<file path="src/rtl/alu_issue_stage.sv">
// alu_issue_stage: command FIFO feeding registered ALU operands,
// with a valid/ready result register and divide-by-zero guard.
module alu_issue_stage #(
   parameter int DEPTH = 4
) (
   input  logic                       clk,
   input  logic                       rst_n,
   input  logic                       cmd_valid,
   output logic                       cmd_ready,
   input  logic [7:0]                 cmd_a,
   input  logic [7:0]                 cmd_b,
   input  logic [3:0]                 cmd_fun,
   output logic [7:0]                 alu_a,
   output logic [7:0]                 alu_b,
   output logic [3:0]                 alu_fun,
   input  logic [7:0]                 alu_out,
   input  logic                       alu_arith,
   input  logic                       alu_logic,
   input  logic                       alu_cmp,
   input  logic                       alu_shift,
   output logic                       res_valid,
   input  logic                       res_ready,
   output logic [7:0]                 res_data,
   output logic [3:0]                 res_flags,
   output logic [3:0]                 res_fun,
   output logic                       res_dz,
   output logic [$clog2(DEPTH):0]     fifo_count,
   output logic                       busy
);

   localparam int AW = $clog2(DEPTH);
   localparam int CW = AW + 1;
   localparam logic [CW-1:0] FULL = CW'(DEPTH);
   localparam logic [3:0] FUN_DIV = 4'b0011;
   localparam logic [3:0] FUN_NOP = 4'b1111;

   typedef enum logic [1:0] {
      IDLE,
      EXEC,
      HOLD
   } state_t;

   state_t state, state_n;

   logic [7:0]    q_a   [DEPTH];
   logic [7:0]    q_b   [DEPTH];
   logic [3:0]    q_fun [DEPTH];
   logic [AW-1:0] wptr;
   logic [AW-1:0] rptr;
   logic [CW-1:0] count;

   logic push;
   logic pop;
   logic cap;
   logic rel;
   logic dz;

   assign cmd_ready  = (count < FULL);
   assign push       = cmd_valid && cmd_ready;
   assign fifo_count = count;
   assign busy       = (state != IDLE) || (count != '0);
   assign dz         = (alu_fun == FUN_DIV) && (alu_b == 8'h00);

   // FIFO storage: written on accepted commands only
   always_ff @(posedge clk) begin
      if (push) begin
         q_a[wptr]   <= cmd_a;
         q_b[wptr]   <= cmd_b;
         q_fun[wptr] <= cmd_fun;
      end
   end

   // FIFO pointers and occupancy; push and pop may coincide
   always_ff @(posedge clk or negedge rst_n) begin
      if (!rst_n) begin
         wptr  <= '0;
         rptr  <= '0;
         count <= '0;
      end else begin
         if (push) wptr <= wptr + AW'(1);
         if (pop)  rptr <= rptr + AW'(1);
         unique case ({push, pop})
            2'b10:   count <= count + CW'(1);
            2'b01:   count <= count - CW'(1);
            default: count <= count;
         endcase
      end
   end

   // FSM state register
   always_ff @(posedge clk or negedge rst_n) begin
      if (!rst_n) state <= IDLE;
      else        state <= state_n;
   end

   // Next-state, pop, capture and release decisions
   always_comb begin
      state_n = state;
      pop     = 1'b0;
      cap     = 1'b0;
      rel     = 1'b0;
      unique case (state)
         IDLE: begin
            if (count != '0) begin
               pop     = 1'b1;
               state_n = EXEC;
            end
         end
         EXEC: begin
            cap     = 1'b1;
            state_n = HOLD;
         end
         HOLD: begin
            if (res_valid && res_ready) begin
               rel = 1'b1;
               if (count != '0) begin
                  pop     = 1'b1;
                  state_n = EXEC;
               end else begin
                  state_n = IDLE;
               end
            end
         end
         default: state_n = IDLE;
      endcase
   end

   // Operand registers load the FIFO head on every pop
   always_ff @(posedge clk or negedge rst_n) begin
      if (!rst_n) begin
         alu_a   <= 8'h00;
         alu_b   <= 8'h00;
         alu_fun <= FUN_NOP;
      end else if (pop) begin
         alu_a   <= q_a[rptr];
         alu_b   <= q_b[rptr];
         alu_fun <= q_fun[rptr];
      end
   end

   // Result register: capture at end of EXEC, hold until handshake
   always_ff @(posedge clk or negedge rst_n) begin
      if (!rst_n) begin
         res_valid <= 1'b0;
         res_data  <= 8'h00;
         res_flags <= 4'h0;
         res_fun   <= 4'h0;
         res_dz    <= 1'b0;
      end else if (cap) begin
         res_valid <= 1'b1;
         res_data  <= dz ? 8'hFF : alu_out;
         res_flags <= {alu_shift, alu_cmp, alu_logic, alu_arith};
         res_fun   <= alu_fun;
         res_dz    <= dz;
      end else if (rel) begin
         res_valid <= 1'b0;
      end
   end

endmodule

</file>
<file path="config.mk">
export PLATFORM = asap7
export DESIGN_NAME = alu_issue_stage
export DESIGN_NICKNAME = d
export VERILOG_FILES = /design/src/rtl/alu_issue_stage.sv
export SDC_FILE = /design/constraint.sdc
export NUM_CORES = 1
export LEC_CHECK = 0
export ABC_AREA = 0
export BUFFER_PORTS_ARGS = -buffer_cell BUFx2_ASAP7_75t_R
export CAP_MARGIN = 20
export CORE_MARGIN = 2
export CORE_UTILIZATION = 61
export CORNER = TC
export DETAILED_ROUTE_END_ITERATION = 12
export PLACE_DENSITY = 0.88
export SLEW_MARGIN = 20
export SYNTH_ARGS = -nofsm -noshare
export SYNTH_HDL_FRONTEND = slang
export SYNTH_SLANG_ARGS = --single-unit
</file>
<file path="constraint.sdc">
# times in ps, capacitances in fF
create_clock -name clk -period 700 [get_ports clk]
set_input_delay 35 -clock clk [delete_from_list [all_inputs] [get_ports clk]]
set_output_delay 35 -clock clk [all_outputs]
set_load 1 [all_outputs]
</file>
; ---- Word-level counts from Yosys, hierarchy flattened
; Memories as Yosys holds them, arrays and structs flattened. A register that Yosys moved wholly into a read port is not among the register bits.
; Cells that the tools add are included.
[totals]
regBits = 27
latchBits = 0
ramBits = 80
mem_bits_ro = 0
out_inout_bits = 43
wordCells = 54
mem_count = 3
[mem_list]
columns = memory, depth, word_bits, read_ports, rd_ports_with_merged_regs, write_ports, line_no
row1 = q_a, 4, 8, 1, 1, 1, 45  ; logic [7:0] q_a [DEPTH];
row2 = q_b, 4, 8, 1, 1, 1, 46  ; logic [7:0] q_b [DEPTH];
row3 = q_fun, 4, 4, 1, 1, 1, 47  ; logic [3:0] q_fun [DEPTH];
[classes]
n_addsub = 4
mul = 0
n_div = 0
n_lt_le_gt_ge = 1
eq_ne = 7
shift = 0
n_mux = 16
bitwise = 0
reduce_logical = 14
[op_table]
columns = op, n
row1 = 1-bit 2-to-1 mux, 10
row2 = 8-bit zero test, 1
row3 = 8-bit 2-to-1 mux, 1
row4 = 2-bit one-hot mux with 3 select lines, 1
row5 = 3-bit one-hot mux with 2 select lines, 1
row6 = 2-bit nonzero test, 3
row7 = 2-bit by 1-bit adder with 2-bit output (second input constant), 2
row8 = 2-bit by 1-bit equality test with 1-bit output (second input constant), 2
row9 = 2-bit equality test (second input constant), 2
row10 = 4-bit by 2-bit equality test with 1-bit output (second input constant), 1
row11 = 2-bit 2-to-1 mux, 2
row12 = 2-bit != test (second input constant), 2
row13 = 3-bit by 1-bit adder with 3-bit output (second input constant), 1
row14 = 1-bit logical AND, 3
row15 = 1-bit zero test, 3
row16 = 3-bit < comparator (second input constant), 1
row17 = 3-bit nonzero test, 1
row18 = 3-bit by 1-bit subtractor with 3-bit output (second input constant), 1
row19 = 2-bit zero test, 1
row20 = 1-bit one-hot mux with 2 select lines, 1
row21 = 2-bit AND reduction, 1
row22 = 1-bit logical OR, 1

; ---- Longest topological paths before layout
; Gate-level depths: netlist of run 1.
[logic_depth]
depth_word = 6
ltp_mapped = 6
ltp_nobuf = 4

; ---- Least setup slack after synthesis of run 1
; Ideal clock, no wire load.
[synth_path]
path_kind = reg2reg
from = register count[2], in the netlist fifo_count[2]
to = memory q_a[3][7]
setup_ps = 18.0
t_arrival_ps = 221.8
required_ps = 682.0
slack_ps = 460.3
stages_incl_launch_ff = 6
n_path_buf = 1
cell_sequence = DFFASRHQNx1 NAND2x2 OR3x1 BUFx3 NAND2x1 OA21x2
[synth_via]
elab_chain_len = 4
[synth_rtl]
columns = item, line_no
row1 = from (decl), 50  ; logic [CW-1:0] count;
row2 = from (signal assigned), 83  ; 2'b10: count <= count + CW'(1);
row3 = from (signal assigned), 84  ; 2'b01: count <= count - CW'(1);
row4 = from (signal assigned), 85  ; default: count <= count;
row5 = 3-bit < comparator, 58  ; assign cmd_ready = (count < FULL);
row6 = 1-bit logical AND, 59  ; assign push = cmd_valid && cmd_ready;
row7 = 1-bit 2-to-1 mux, 66  ; if (push) begin
row8 = 1-bit 2-to-1 mux (not written as such), 67  ; q_a[wptr] <= cmd_a;
row9 = to (decl), 45
; No other way between the ends.

; ---- Worst setup path in the final report of run 1
[layout_path]
from = register state[0]
to = register res_data[5]
[layout_via]
elab_chain_len = 2
[layout_rtl]
columns = item, line_no
row1 = from (decl), 43  ; state_t state, state_n;
row2 = from (signal assigned), 93  ; else state <= state_n;
row3 = 2-bit by 1-bit equality test with 1-bit output, 102  ; unique case (state)
row4 = 1-bit 2-to-1 mux, 102
row5 = to (signal assigned), 151  ; res_data <= dz ? 8'hFF : alu_out;
row6 = to (decl), 23  ; output logic [7:0] res_data,
; No other way between the ends.
; A chain may end at the register's enable or synchronous reset.

==> impl_metrics.env, run 1 <==
export IMPL_synth_top_area_frac=0.280
export IMPL_multi_input_area_um2=34.1
export IMPL_drc=0
export IMPL_cts_max_level=4
export IMPL_drive_gt1_frac=0.391
export IMPL_wl_per_cell_um=1.92
export IMPL_diodes=0
export IMPL_slowest_delay_ps=107
export IMPL_drt_total_wl_mm=1.67
export IMPL_track_usage=0.0828
export IMPL_cp_data_arrival_time_ps=436
export IMPL_tns_ps=0
export IMPL_netlist_top_cells_area="DFFHQNx1 (28%), DFFASRHQNx1 (21%), NAND2x1 (8.6%)"
export IMPL_clk_pin_slew_ps=14
export IMPL_final_nets=809
export IMPL_post_dp_hpwl_mm=1.05
export IMPL_fin_area_um2=99.5
export IMPL_port_buffers=78
export IMPL_grt_max_degree=82
export IMPL_start_util=0.632
export IMPL_slew_violations=0
export IMPL_cts_sinks=127
export IMPL_regArea_um2=41.1
export IMPL_ctsResizeCount=0
export IMPL_cts_tree="built"
export IMPL_powerDensity_mw_per_mm2=11900
export IMPL_overflow=0
export IMPL_intPower_w=0.000809
export IMPL_skew_ps=4.85
export IMPL_synth_most_common_cell="INVx1"
export IMPL_crit_slowest_cell="INVx1"
export IMPL_core_area_um2=132
export IMPL_ys_ff_latch=127
export IMPL_synth_distinct_cells=29
export IMPL_vdd_ir_drop_max_mv=4.58
export IMPL_p_comb_frac=0.413
export IMPL_path_max_fanout=29
export IMPL_rsz0062_at_grt="no"
export IMPL_ys_dominant_reg_cell="DFFHQNx1"
export IMPL_ctsHoldBuffers=66
export IMPL_nFillCells=558
export IMPL_ant_nets=0
export IMPL_gp_congestion=0.535
export IMPL_holdWs_ps=4.23
export IMPL_cts_made_buffers=17
export IMPL_fmax_mhz=2670
export IMPL_firstDrtPassIters=4
export IMPL_clk_path_buf_depth=2
export IMPL_die_h_um=15.7
export IMPL_fp_dieW_um=15.7
export IMPL_start_kind="flop"
export IMPL_syn_area_per_cell_um2=0.139
export IMPL_fin_crit_ps=375
export IMPL_num_vias=5972
export IMPL_worstSetupEndpointType="flop"
export IMPL_status="finished, final reports clean"
export IMPL_cap_violations=0
export IMPL_place_area_um2=89.7
export IMPL_worst_endpoint_required_ps=762
export IMPL_path_cells="INVx1 -> NAND2x1 -> AO21x1 -> OA22x2"
export IMPL_postCtsSetupBuffers=0
export IMPL_relSlewSlack=0.126
export IMPL_setup_worst_path_class="flop to flop"
export IMPL_grt_pass1_wl_mm=2.69
export IMPL_io_pins=79
export IMPL_async_flop_share=0.370
export IMPL_clock_latency_ps=82
export IMPL_worst_pin_slew_ps=280
export IMPL_synth_warnings=1
export IMPL_synth_commonest_cells="INVx1 (83), NAND2x1 (82), DFFHQNx1 (80), OA21x2 (65), AO21x1 (51)"
export IMPL_synth_top_area_cell="DFFHQNx1"
export IMPL_final_util=0.756
export IMPL_hp_class="input pin to flop"
export IMPL_power_frac_seq=0.405
export IMPL_swShare=0.319
export IMPL_hold_viol=0
export IMPL_dieArea_um2=246
export IMPL_areaGrowthSynthToFinish_pct=19.6
export IMPL_syn_area_um2=83.2
export IMPL_clockPowerShare=0.182
export IMPL_via_per_inst=6.86
export IMPL_p_sw_w=0.000380
export IMPL_root_buffer="BUFx4"
export IMPL_seq_area_frac_synth=0.494
export IMPL_leakage_nw=73.8
export IMPL_fin_crit_sh=0.536
export IMPL_grt_pass1_vias=5527
export IMPL_setup_viol=0
export IMPL_power_w=0.00119
export IMPL_netlist_instances=600
export IMPL_rows=42
export IMPL_drt_initial_drc_count=253
[stage by stage]
stage / setup WS [ps] / instances
final: 325 / 870
after global placement: 338 / 772
after global routing: 313 / 870
after detailed placement: 333 / 772
after floorplan: 460 / 646
after CTS: 328 / 870
[power by group through the flow]
stage          Combinational (W)  Clock, W  Sequential, W
6_report                0.000491  0.000216       0.000481
5_1_grt                 0.000513  0.000224       0.000487
4_1_cts                 0.000488  0.000217       0.000481
3_5_place_dp            0.000478         0       0.000486
3_3_place_gp            0.000470         0       0.000484
2_1_floorplan           0.000441         0       0.000470
[layout make-up]
class	instances	area share
Clock buffer	29	0.0479
Clock inverter	3	0.00220
Multi-Input combinational cell	344	0.342
Tap cell	84	0.0246
Timing Repair Buffer	149	0.110
Tie cell	47	0.0207
Inverter	87	0.0390
Sequential cell	127	0.413
[flip-flops by register name (all words and copies together) (netlist names)]
register,cells
rptr,2
alu_fun,4
q_a,32
res_flags,4
q_b,32
alu_b,8
alu_a,8
fifo_count,3
res_fun,4
res_data,8
res_dz,1
state,2
wptr,2
q_fun,16
res_valid,1
[layout by cell type (no fill, tap or decap)]
cell and count:
BUFx2 148, BUFx10 18, AO21x1 51, OR3x1 9, TIEHIx1 47, INVx3 4, OA22x2 8, AND3x1 7
OAI22x1 1, BUFx4 1, INVx1 83, AND3x2 1, NOR2x1 40, AND4x1 6, OAI21x1 1, OA211x2 40
NAND2x2 1, AND5x1 1, BUFx3 5, AND2x2 2, AOI22x1 1, NAND2x1 82, BUFx4f 6, XNOR2x2 5
DFFASRHQNx1 47, OR5x1 21, INVx2 3, OA21x2 65, AOI21x1 1, AO221x1 1, DFFHQNx1 80
[cell families after synthesis]
| kind of cell | share of synthesized area |
|---|---|
| AO/OA/AOI/OAI | 0.211 |
| XOR/XNOR | 0.00964 |
| buffers and inverters | 0.0955 |
| flip-flops | 0.494 |
| other | 0.000526 |
| AND/OR/NAND/NOR | 0.188 |
[metal layers]
layer / wire (um) / GRT usage / share of wire / up-vias
M2: 603 / 0.188 / 0.36 / 3213
M3: 833 / 0.168 / 0.50 / 414
M6: 0 / 0 / 0 / 0
M1: - / - / - / 2297
M7: 0 / 0 / 0 / -
M5: 40 / 0.0228 / 0.024 / 0
M4: 191 / 0.0232 / 0.11 / 48
[worst max-delay path, delay by kind of cell (launching register included)]
| family | cells | cell delay, ps |
|---|---|---|
| buf+inv | 1 | 107 |
| simple gates | 1 | 69 |
| compound gates | 2 | 80 |
| flops | 1 | 97 |
[worst paths after layout]
check / slack (ps) / depth (start not counted) / to / from
setup reg to reg: 325 / 4 / res_data[5] / state[0]
hold / removal: 4 / 4 / res_valid / res_ready
setup / recovery: 325 / 4 / res_data[5] / state[0]
min in group asynchronous: 8 / 2 / wptr[0] / rst_n
max in group asynchronous: 590 / 2 / alu_fun[1] / rst_n
hold reg to reg: 65 / 1 / res_valid / res_valid
No activity file was read; power rests on OpenSTA's default activity.
==> run 2, diff against run 1 <==
Settings changed: CORE_UTILIZATION 61 to 58, PLACE_DENSITY 0.88 to 0.84.
Clock period 700 ps to 370 ps, I/O delays scaled along.
==> impl_metrics.env, run 2 (synthesis gave the netlist of run 1 again) <==
export IMPL_dieArea_um2=255
export IMPL_relSlewSlack=0.447
export IMPL_worst_endpoint_required_ps=352
export IMPL_grt_pass1_wl_mm=2.85
export IMPL_overflow=0
export IMPL_setup_worst_path_class="flop to output port"
export IMPL_tns_ps=0
export IMPL_core_area_um2=138
export IMPL_root_buffer="BUFx4"
export IMPL_layout_commonest_cell="BUFx2"
export IMPL_cap_violations=0
export IMPL_fp_dieW_um=16.0
export IMPL_drt_total_wl_mm=1.75
export IMPL_ant_nets=0
export IMPL_nFillCells=619
export IMPL_final_cell_mix="BUFx2 (203), INVx1 (83), NAND2x1 (82)"
export IMPL_cts_sinks=127
export IMPL_track_usage=0.0837
export IMPL_start_util=0.603
export IMPL_path_max_fanout=21
export IMPL_vdd_ir_drop_max_mv=9.15
export IMPL_min_path_cells=4
export IMPL_fin_cells=932
export IMPL_leakage_nw=79.3
export IMPL_drive_gt1_frac=0.434
export IMPL_cts_tree="built"
export IMPL_clk_path_buf_depth=2
export IMPL_final_nets=869
export IMPL_dp_cells=779
export IMPL_firstDrtPassIters=4
export IMPL_die_h_um=16.0
export IMPL_grt_pass1_vias=5755
export IMPL_areaGrowthSynthToFinish_pct=25.6
export IMPL_slew_violations=0
export IMPL_drt_initial_drc_count=152
export IMPL_worst_pin_slew_ps=177
export IMPL_cp_data_arrival_time_ps=329
export IMPL_gp_congestion=0.537
export IMPL_fin_crit_sh=0.940
export IMPL_num_vias=6164
export IMPL_multi_input_area_um2=34.1
export IMPL_hold_viol=0
export IMPL_clock_latency_ps=82
export IMPL_port_buffers=78
export IMPL_post_dp_hpwl_mm=1.09
export IMPL_via_per_inst=6.61
export IMPL_regArea_um2=41.1
export IMPL_cts_max_level=4
export IMPL_worstSetupEndpointType="output port"
export IMPL_fin_crit_ps=348
export IMPL_fin_ws_ps=22.2
export IMPL_skew_ps=4.78
export IMPL_rows=43
export IMPL_diodes=0
export IMPL_post_place_ws_ps=89.7
export IMPL_worstRegToRegCells=5
export IMPL_clk_pin_slew_ps=13
export IMPL_postCtsSetupBuffers=0
export IMPL_rsz0062_at_grt="no"
export IMPL_grt_max_degree=82
export IMPL_powerDensity_mw_per_mm2=22300
export IMPL_cts_made_buffers=17
export IMPL_final_util=0.758
export IMPL_io_pins=79
export IMPL_drc=0
export IMPL_top_regs="q_a x32, q_b x32, q_fun x16"
export IMPL_status="finished, final reports clean"
export IMPL_wl_per_cell_um=1.87
export IMPL_start_kind="flop"
export IMPL_setup_viol=0
export IMPL_hp_class="input pin to flop"
export IMPL_fmax_mhz=2870
run 2: cell types whose count changed in the layout (fill, tap and decap cells not counted), sizes merged:
cell and change:
INV -1, BUF +61
run 2: path summary, 6_finish.rpt:
kind,start,end,slack (ps)
max,fifo_count[2],busy,22
min,cmd_valid,wptr[0],3
max reg2reg,fifo_count[2],q_b[0][2],81
min reg2reg,res_valid,res_valid,64
max in group asynchronous,rst_n,alu_b[7],305
min in group asynchronous,rst_n,alu_fun[3],4
run 2: per-layer routing:
| layer | track usage | share of wire | wire length [um] | up-vias |
|---|---|---|---|---|
| M3 | 0.168 | 0.50 | 870 | 398 |
| M2 | 0.190 | 0.37 | 644 | 3300 |
| M1 | - | - | - | 2417 |
| M6 | 0 | 0 | 0 | 0 |
| M7 | 0 | 0 | 0 | - |
| M5 | 0.0257 | 0.026 | 45 | 2 |
| M4 | 0.0238 | 0.11 | 185 | 47 |
run 2: stage by stage:
step	hold WS (ps)	total power, W	area, um2
2_1_floorplan	-8.17	0.00172	85.2
6_report	3.17	0.00233	105
5_1_grt	0.468	0.00241	105
3_3_place_gp	47.2	0.00182	90.4
3_5_place_dp	47.6	0.00184	90.4
4_1_cts	0.227	0.00233	105
run 2: power breakdown:
group | total (W) | switching (W) | internal (W)
combinational | 0.00101 | 0.000441 | 0.000570
sequential | 0.000895 | 0.000139 | 0.000756
clock | 0.000428 | 0.000152 | 0.000276
run 2: critical path, cell delays in order (launching register included):
cell	delay, ps
DFFASRHQNx1	88
AND3x1	90
AND3x1	39
INVx1	9
BUFx2	20
run 2: final cells by class:
cell class,instances,share of cell area
Multi-Input combinational cell,344,0.326
Timing Repair Buffer,209,0.149
Clock buffer,30,0.0491
Sequential cell,127,0.394
Tie cell,47,0.0197
Clock inverter,2,0.00153
Inverter,87,0.0371
Tap cell,86,0.0240
run 2: timing repair:
item / 4_1_cts / 5_1_grt
hold buffers: 121 / 0
gates resized for setup: 0 / 0
hold endpoints to repair: 128 / 0
==> run 3, diff against run 2 <==
Settings changed: ABC_AREA 0 to 1, CORE_UTILIZATION 58 to 61, PLACE_DENSITY 0.84 to 0.87.
Clock period 370 ps to 450 ps, I/O delays scaled along.
==> impl_metrics.env, run 3 <==
export IMPL_status="finished, final reports clean"
export IMPL_ys_ff_latch=127
export IMPL_clk_pin_slew_ps=14
export IMPL_wl_m4_um=175
export IMPL_num_vias=6182
export IMPL_fp_dieW_um=15.9
export IMPL_fin_crit_ps=320
export IMPL_cp_data_arrival_time_ps=386
export IMPL_ctsHoldBuffers=88
export IMPL_die_h_um=15.9
export IMPL_leakage_nw=79.4
export IMPL_hp_class="input pin to flop"
export IMPL_track_usage=0.0843
export IMPL_wl_per_cell_um=1.72
export IMPL_setup_viol=0
export IMPL_drt_total_wl_mm=1.68
export IMPL_clk_path_buf_depth=2
export IMPL_core_area_um2=137
export IMPL_start_util=0.627
export IMPL_post_dp_hpwl_mm=1.10
export IMPL_place_area_um2=94.1
export IMPL_p_comb_frac=0.456
export IMPL_postCtsSetupBuffers=0
export IMPL_port_buffers=78
export IMPL_fin_area_um2=106
export IMPL_wl_m2_um=624
export IMPL_syn_area_um2=86.1
export IMPL_hold_viol=0
export IMPL_rows=43
export IMPL_min_from="cmd_a[3]"
export IMPL_ant_nets=0
export IMPL_cap_violations=0
export IMPL_grt_max_degree=49
export IMPL_clockPowerShare=0.184
export IMPL_crit_path_start="fifo_count[0]"
export IMPL_cts_max_level=4
export IMPL_swShare=0.347
export IMPL_drive_gt1_frac=0.341
export IMPL_top_regs="q_a x32, q_b x32, q_fun x16"
export IMPL_diodes=0
export IMPL_cts_made_buffers=17
export IMPL_dp_cells=853
export IMPL_netlist_top_cells_area="DFFHQNx1 (27%), DFFASRHQNx1 (21%), AO21x1 (11%)"
export IMPL_fin_cells=978
export IMPL_slew_violations=0
export IMPL_fin_ws_ps=130
export IMPL_path_max_fanout=32
export IMPL_areaGrowthSynthToFinish_pct=23.5
export IMPL_gp_congestion=0.558
export IMPL_cts_sinks=127
export IMPL_start_kind="flop"
export IMPL_via_per_inst=6.32
export IMPL_firstDrtPassIters=4
export IMPL_seq_area_frac_synth=0.478
export IMPL_post_place_ws_ps=131
export IMPL_tns_ps=0
export IMPL_layout_commonest_cell="BUFx2"
export IMPL_io_pins=79
export IMPL_setup_worst_path_class="flop to flop"
export IMPL_drc=0
export IMPL_cts_tree="built"
export IMPL_relSlewSlack=0.488
export IMPL_root_buffer="BUFx4"
export IMPL_syn_area_per_cell_um2=0.129
export IMPL_clock_latency_ps=83
export IMPL_p_sw_w=0.000688
export IMPL_netlist_instances=668
export IMPL_final_cell_mix="BUFx2 (173), INVx1 (115), AO21x1 (105)"
export IMPL_synth_most_common_cell="INVx1"
export IMPL_dr_wl_m3_um=823
export IMPL_nFillCells=628
export IMPL_grt_pass1_vias=5823
export IMPL_fin_crit_sh=0.710
export IMPL_holdWs_ps=4.21
export IMPL_intPower_w=0.00130
export IMPL_synth_top_area_frac=0.271
export IMPL_worstSetupEndpointType="flop"
export IMPL_synth_distinct_cells=28
export IMPL_skew_ps=4.84
export IMPL_fmax_mhz=3130
export IMPL_ctsResizeCount=0
export IMPL_r2r_start="fifo_count[0]"
export IMPL_rsz0062_at_grt="no"
export IMPL_final_nets=915
export IMPL_synth_warnings=1
export IMPL_dieArea_um2=252
export IMPL_grt_pass1_wl_mm=2.76
export IMPL_synth_commonest_cells="INVx1 (115), AO21x1 (105), NOR2x1 (100), DFFHQNx1 (80), OA21x2 (70)"
export IMPL_worst_endpoint_required_ps=517
export IMPL_worst_pin_slew_ps=164
export IMPL_power_frac_seq=0.361
export IMPL_drt_initial_drc_count=160
export IMPL_overflow=0
export IMPL_synth_top_area_cell="DFFHQNx1"
export IMPL_ys_dominant_reg_cell="DFFHQNx1"
export IMPL_async_flop_share=0.370
export IMPL_vdd_ir_drop_max_mv=7.33
export IMPL_powerDensity_mw_per_mm2=18700
[run 3: cells by family (layout without fill, tap and decap cells)]
family | Yosys count | after routing | share of synthesized area
buffers and inverters | 154 | 332 | 0.0979
flip-flops | 127 | 127 | 0.478
AND/OR/NAND/NOR | 180 | 180 | 0.188
XOR/XNOR | 5 | 5 | 0.00931
AO/OA/AOI/OAI | 201 | 201 | 0.227
other | 1 | 47 | 0.000508
[run 3: final timing paths]
| kind | end | slack [ps] | depth (start not counted) |
|---|---|---|---|
| worst max-delay path | fifo_count[0] | 130 | 6 |
| worst min-delay path | q_a[3][3] | 4 | 4 |
| worst max register to register | fifo_count[0] | 130 | 6 |
| worst min register to register | res_dz | 59 | 1 |
| max in group asynchronous | alu_fun[2] | 355 | 5 |
| min in group asynchronous | alu_a[4] | 13 | 5 |
[run 3: power groups by stage]
stage / clock, W / combinational, W / sequential, W
floorplan: 0 / 0.000764 / 0.000715
global placement: 0 / 0.000862 / 0.000721
detailed placement: 0 / 0.000875 / 0.000724
CTS: 0.000367 / 0.000904 / 0.000716
global route: 0.000378 / 0.000954 / 0.000725
finish: 0.000364 / 0.000904 / 0.000716
[run 3: critical path: stages (launching register included)]
cell and delay, ps:
DFFASRHQNx1 84, NAND2x2 28, OAI21x1 24, NOR2x2 79
NOR2x1 44, NOR2x1 18, XOR2x2 24
[run 3: cell type report]
| class | instances | area, um2 | share of cell area |
|---|---|---|---|
| tie | 47 | 2.06 | 0.0193 |
| inverter | 120 | 5.34 | 0.0502 |
| multi-input combinational | 386 | 36.5 | 0.343 |
| tap | 86 | 2.51 | 0.0236 |
| timing repair buffer | 180 | 13.3 | 0.125 |
| clock buffer | 32 | 5.47 | 0.0514 |
| sequential | 127 | 41.1 | 0.387 |
[run 3: metrics by stage]
step | total power [W] | utilization
after floorplan | 0.00148 | -
after global placement | 0.00158 | 0.685
after detailed placement | 0.00160 | 0.685
after CTS | 0.00199 | 0.772
after global routing | 0.00206 | 0.774
final | 0.00198 | 0.774
[run 3: metal layers]
layer / global-route usage / up-vias
M7: 0 / -
M4: 0.0264 / 47
M3: 0.171 / 381
M2: 0.187 / 3301
M1: - / 2451
M5: 0.0279 / 2
M6: 0 / 0
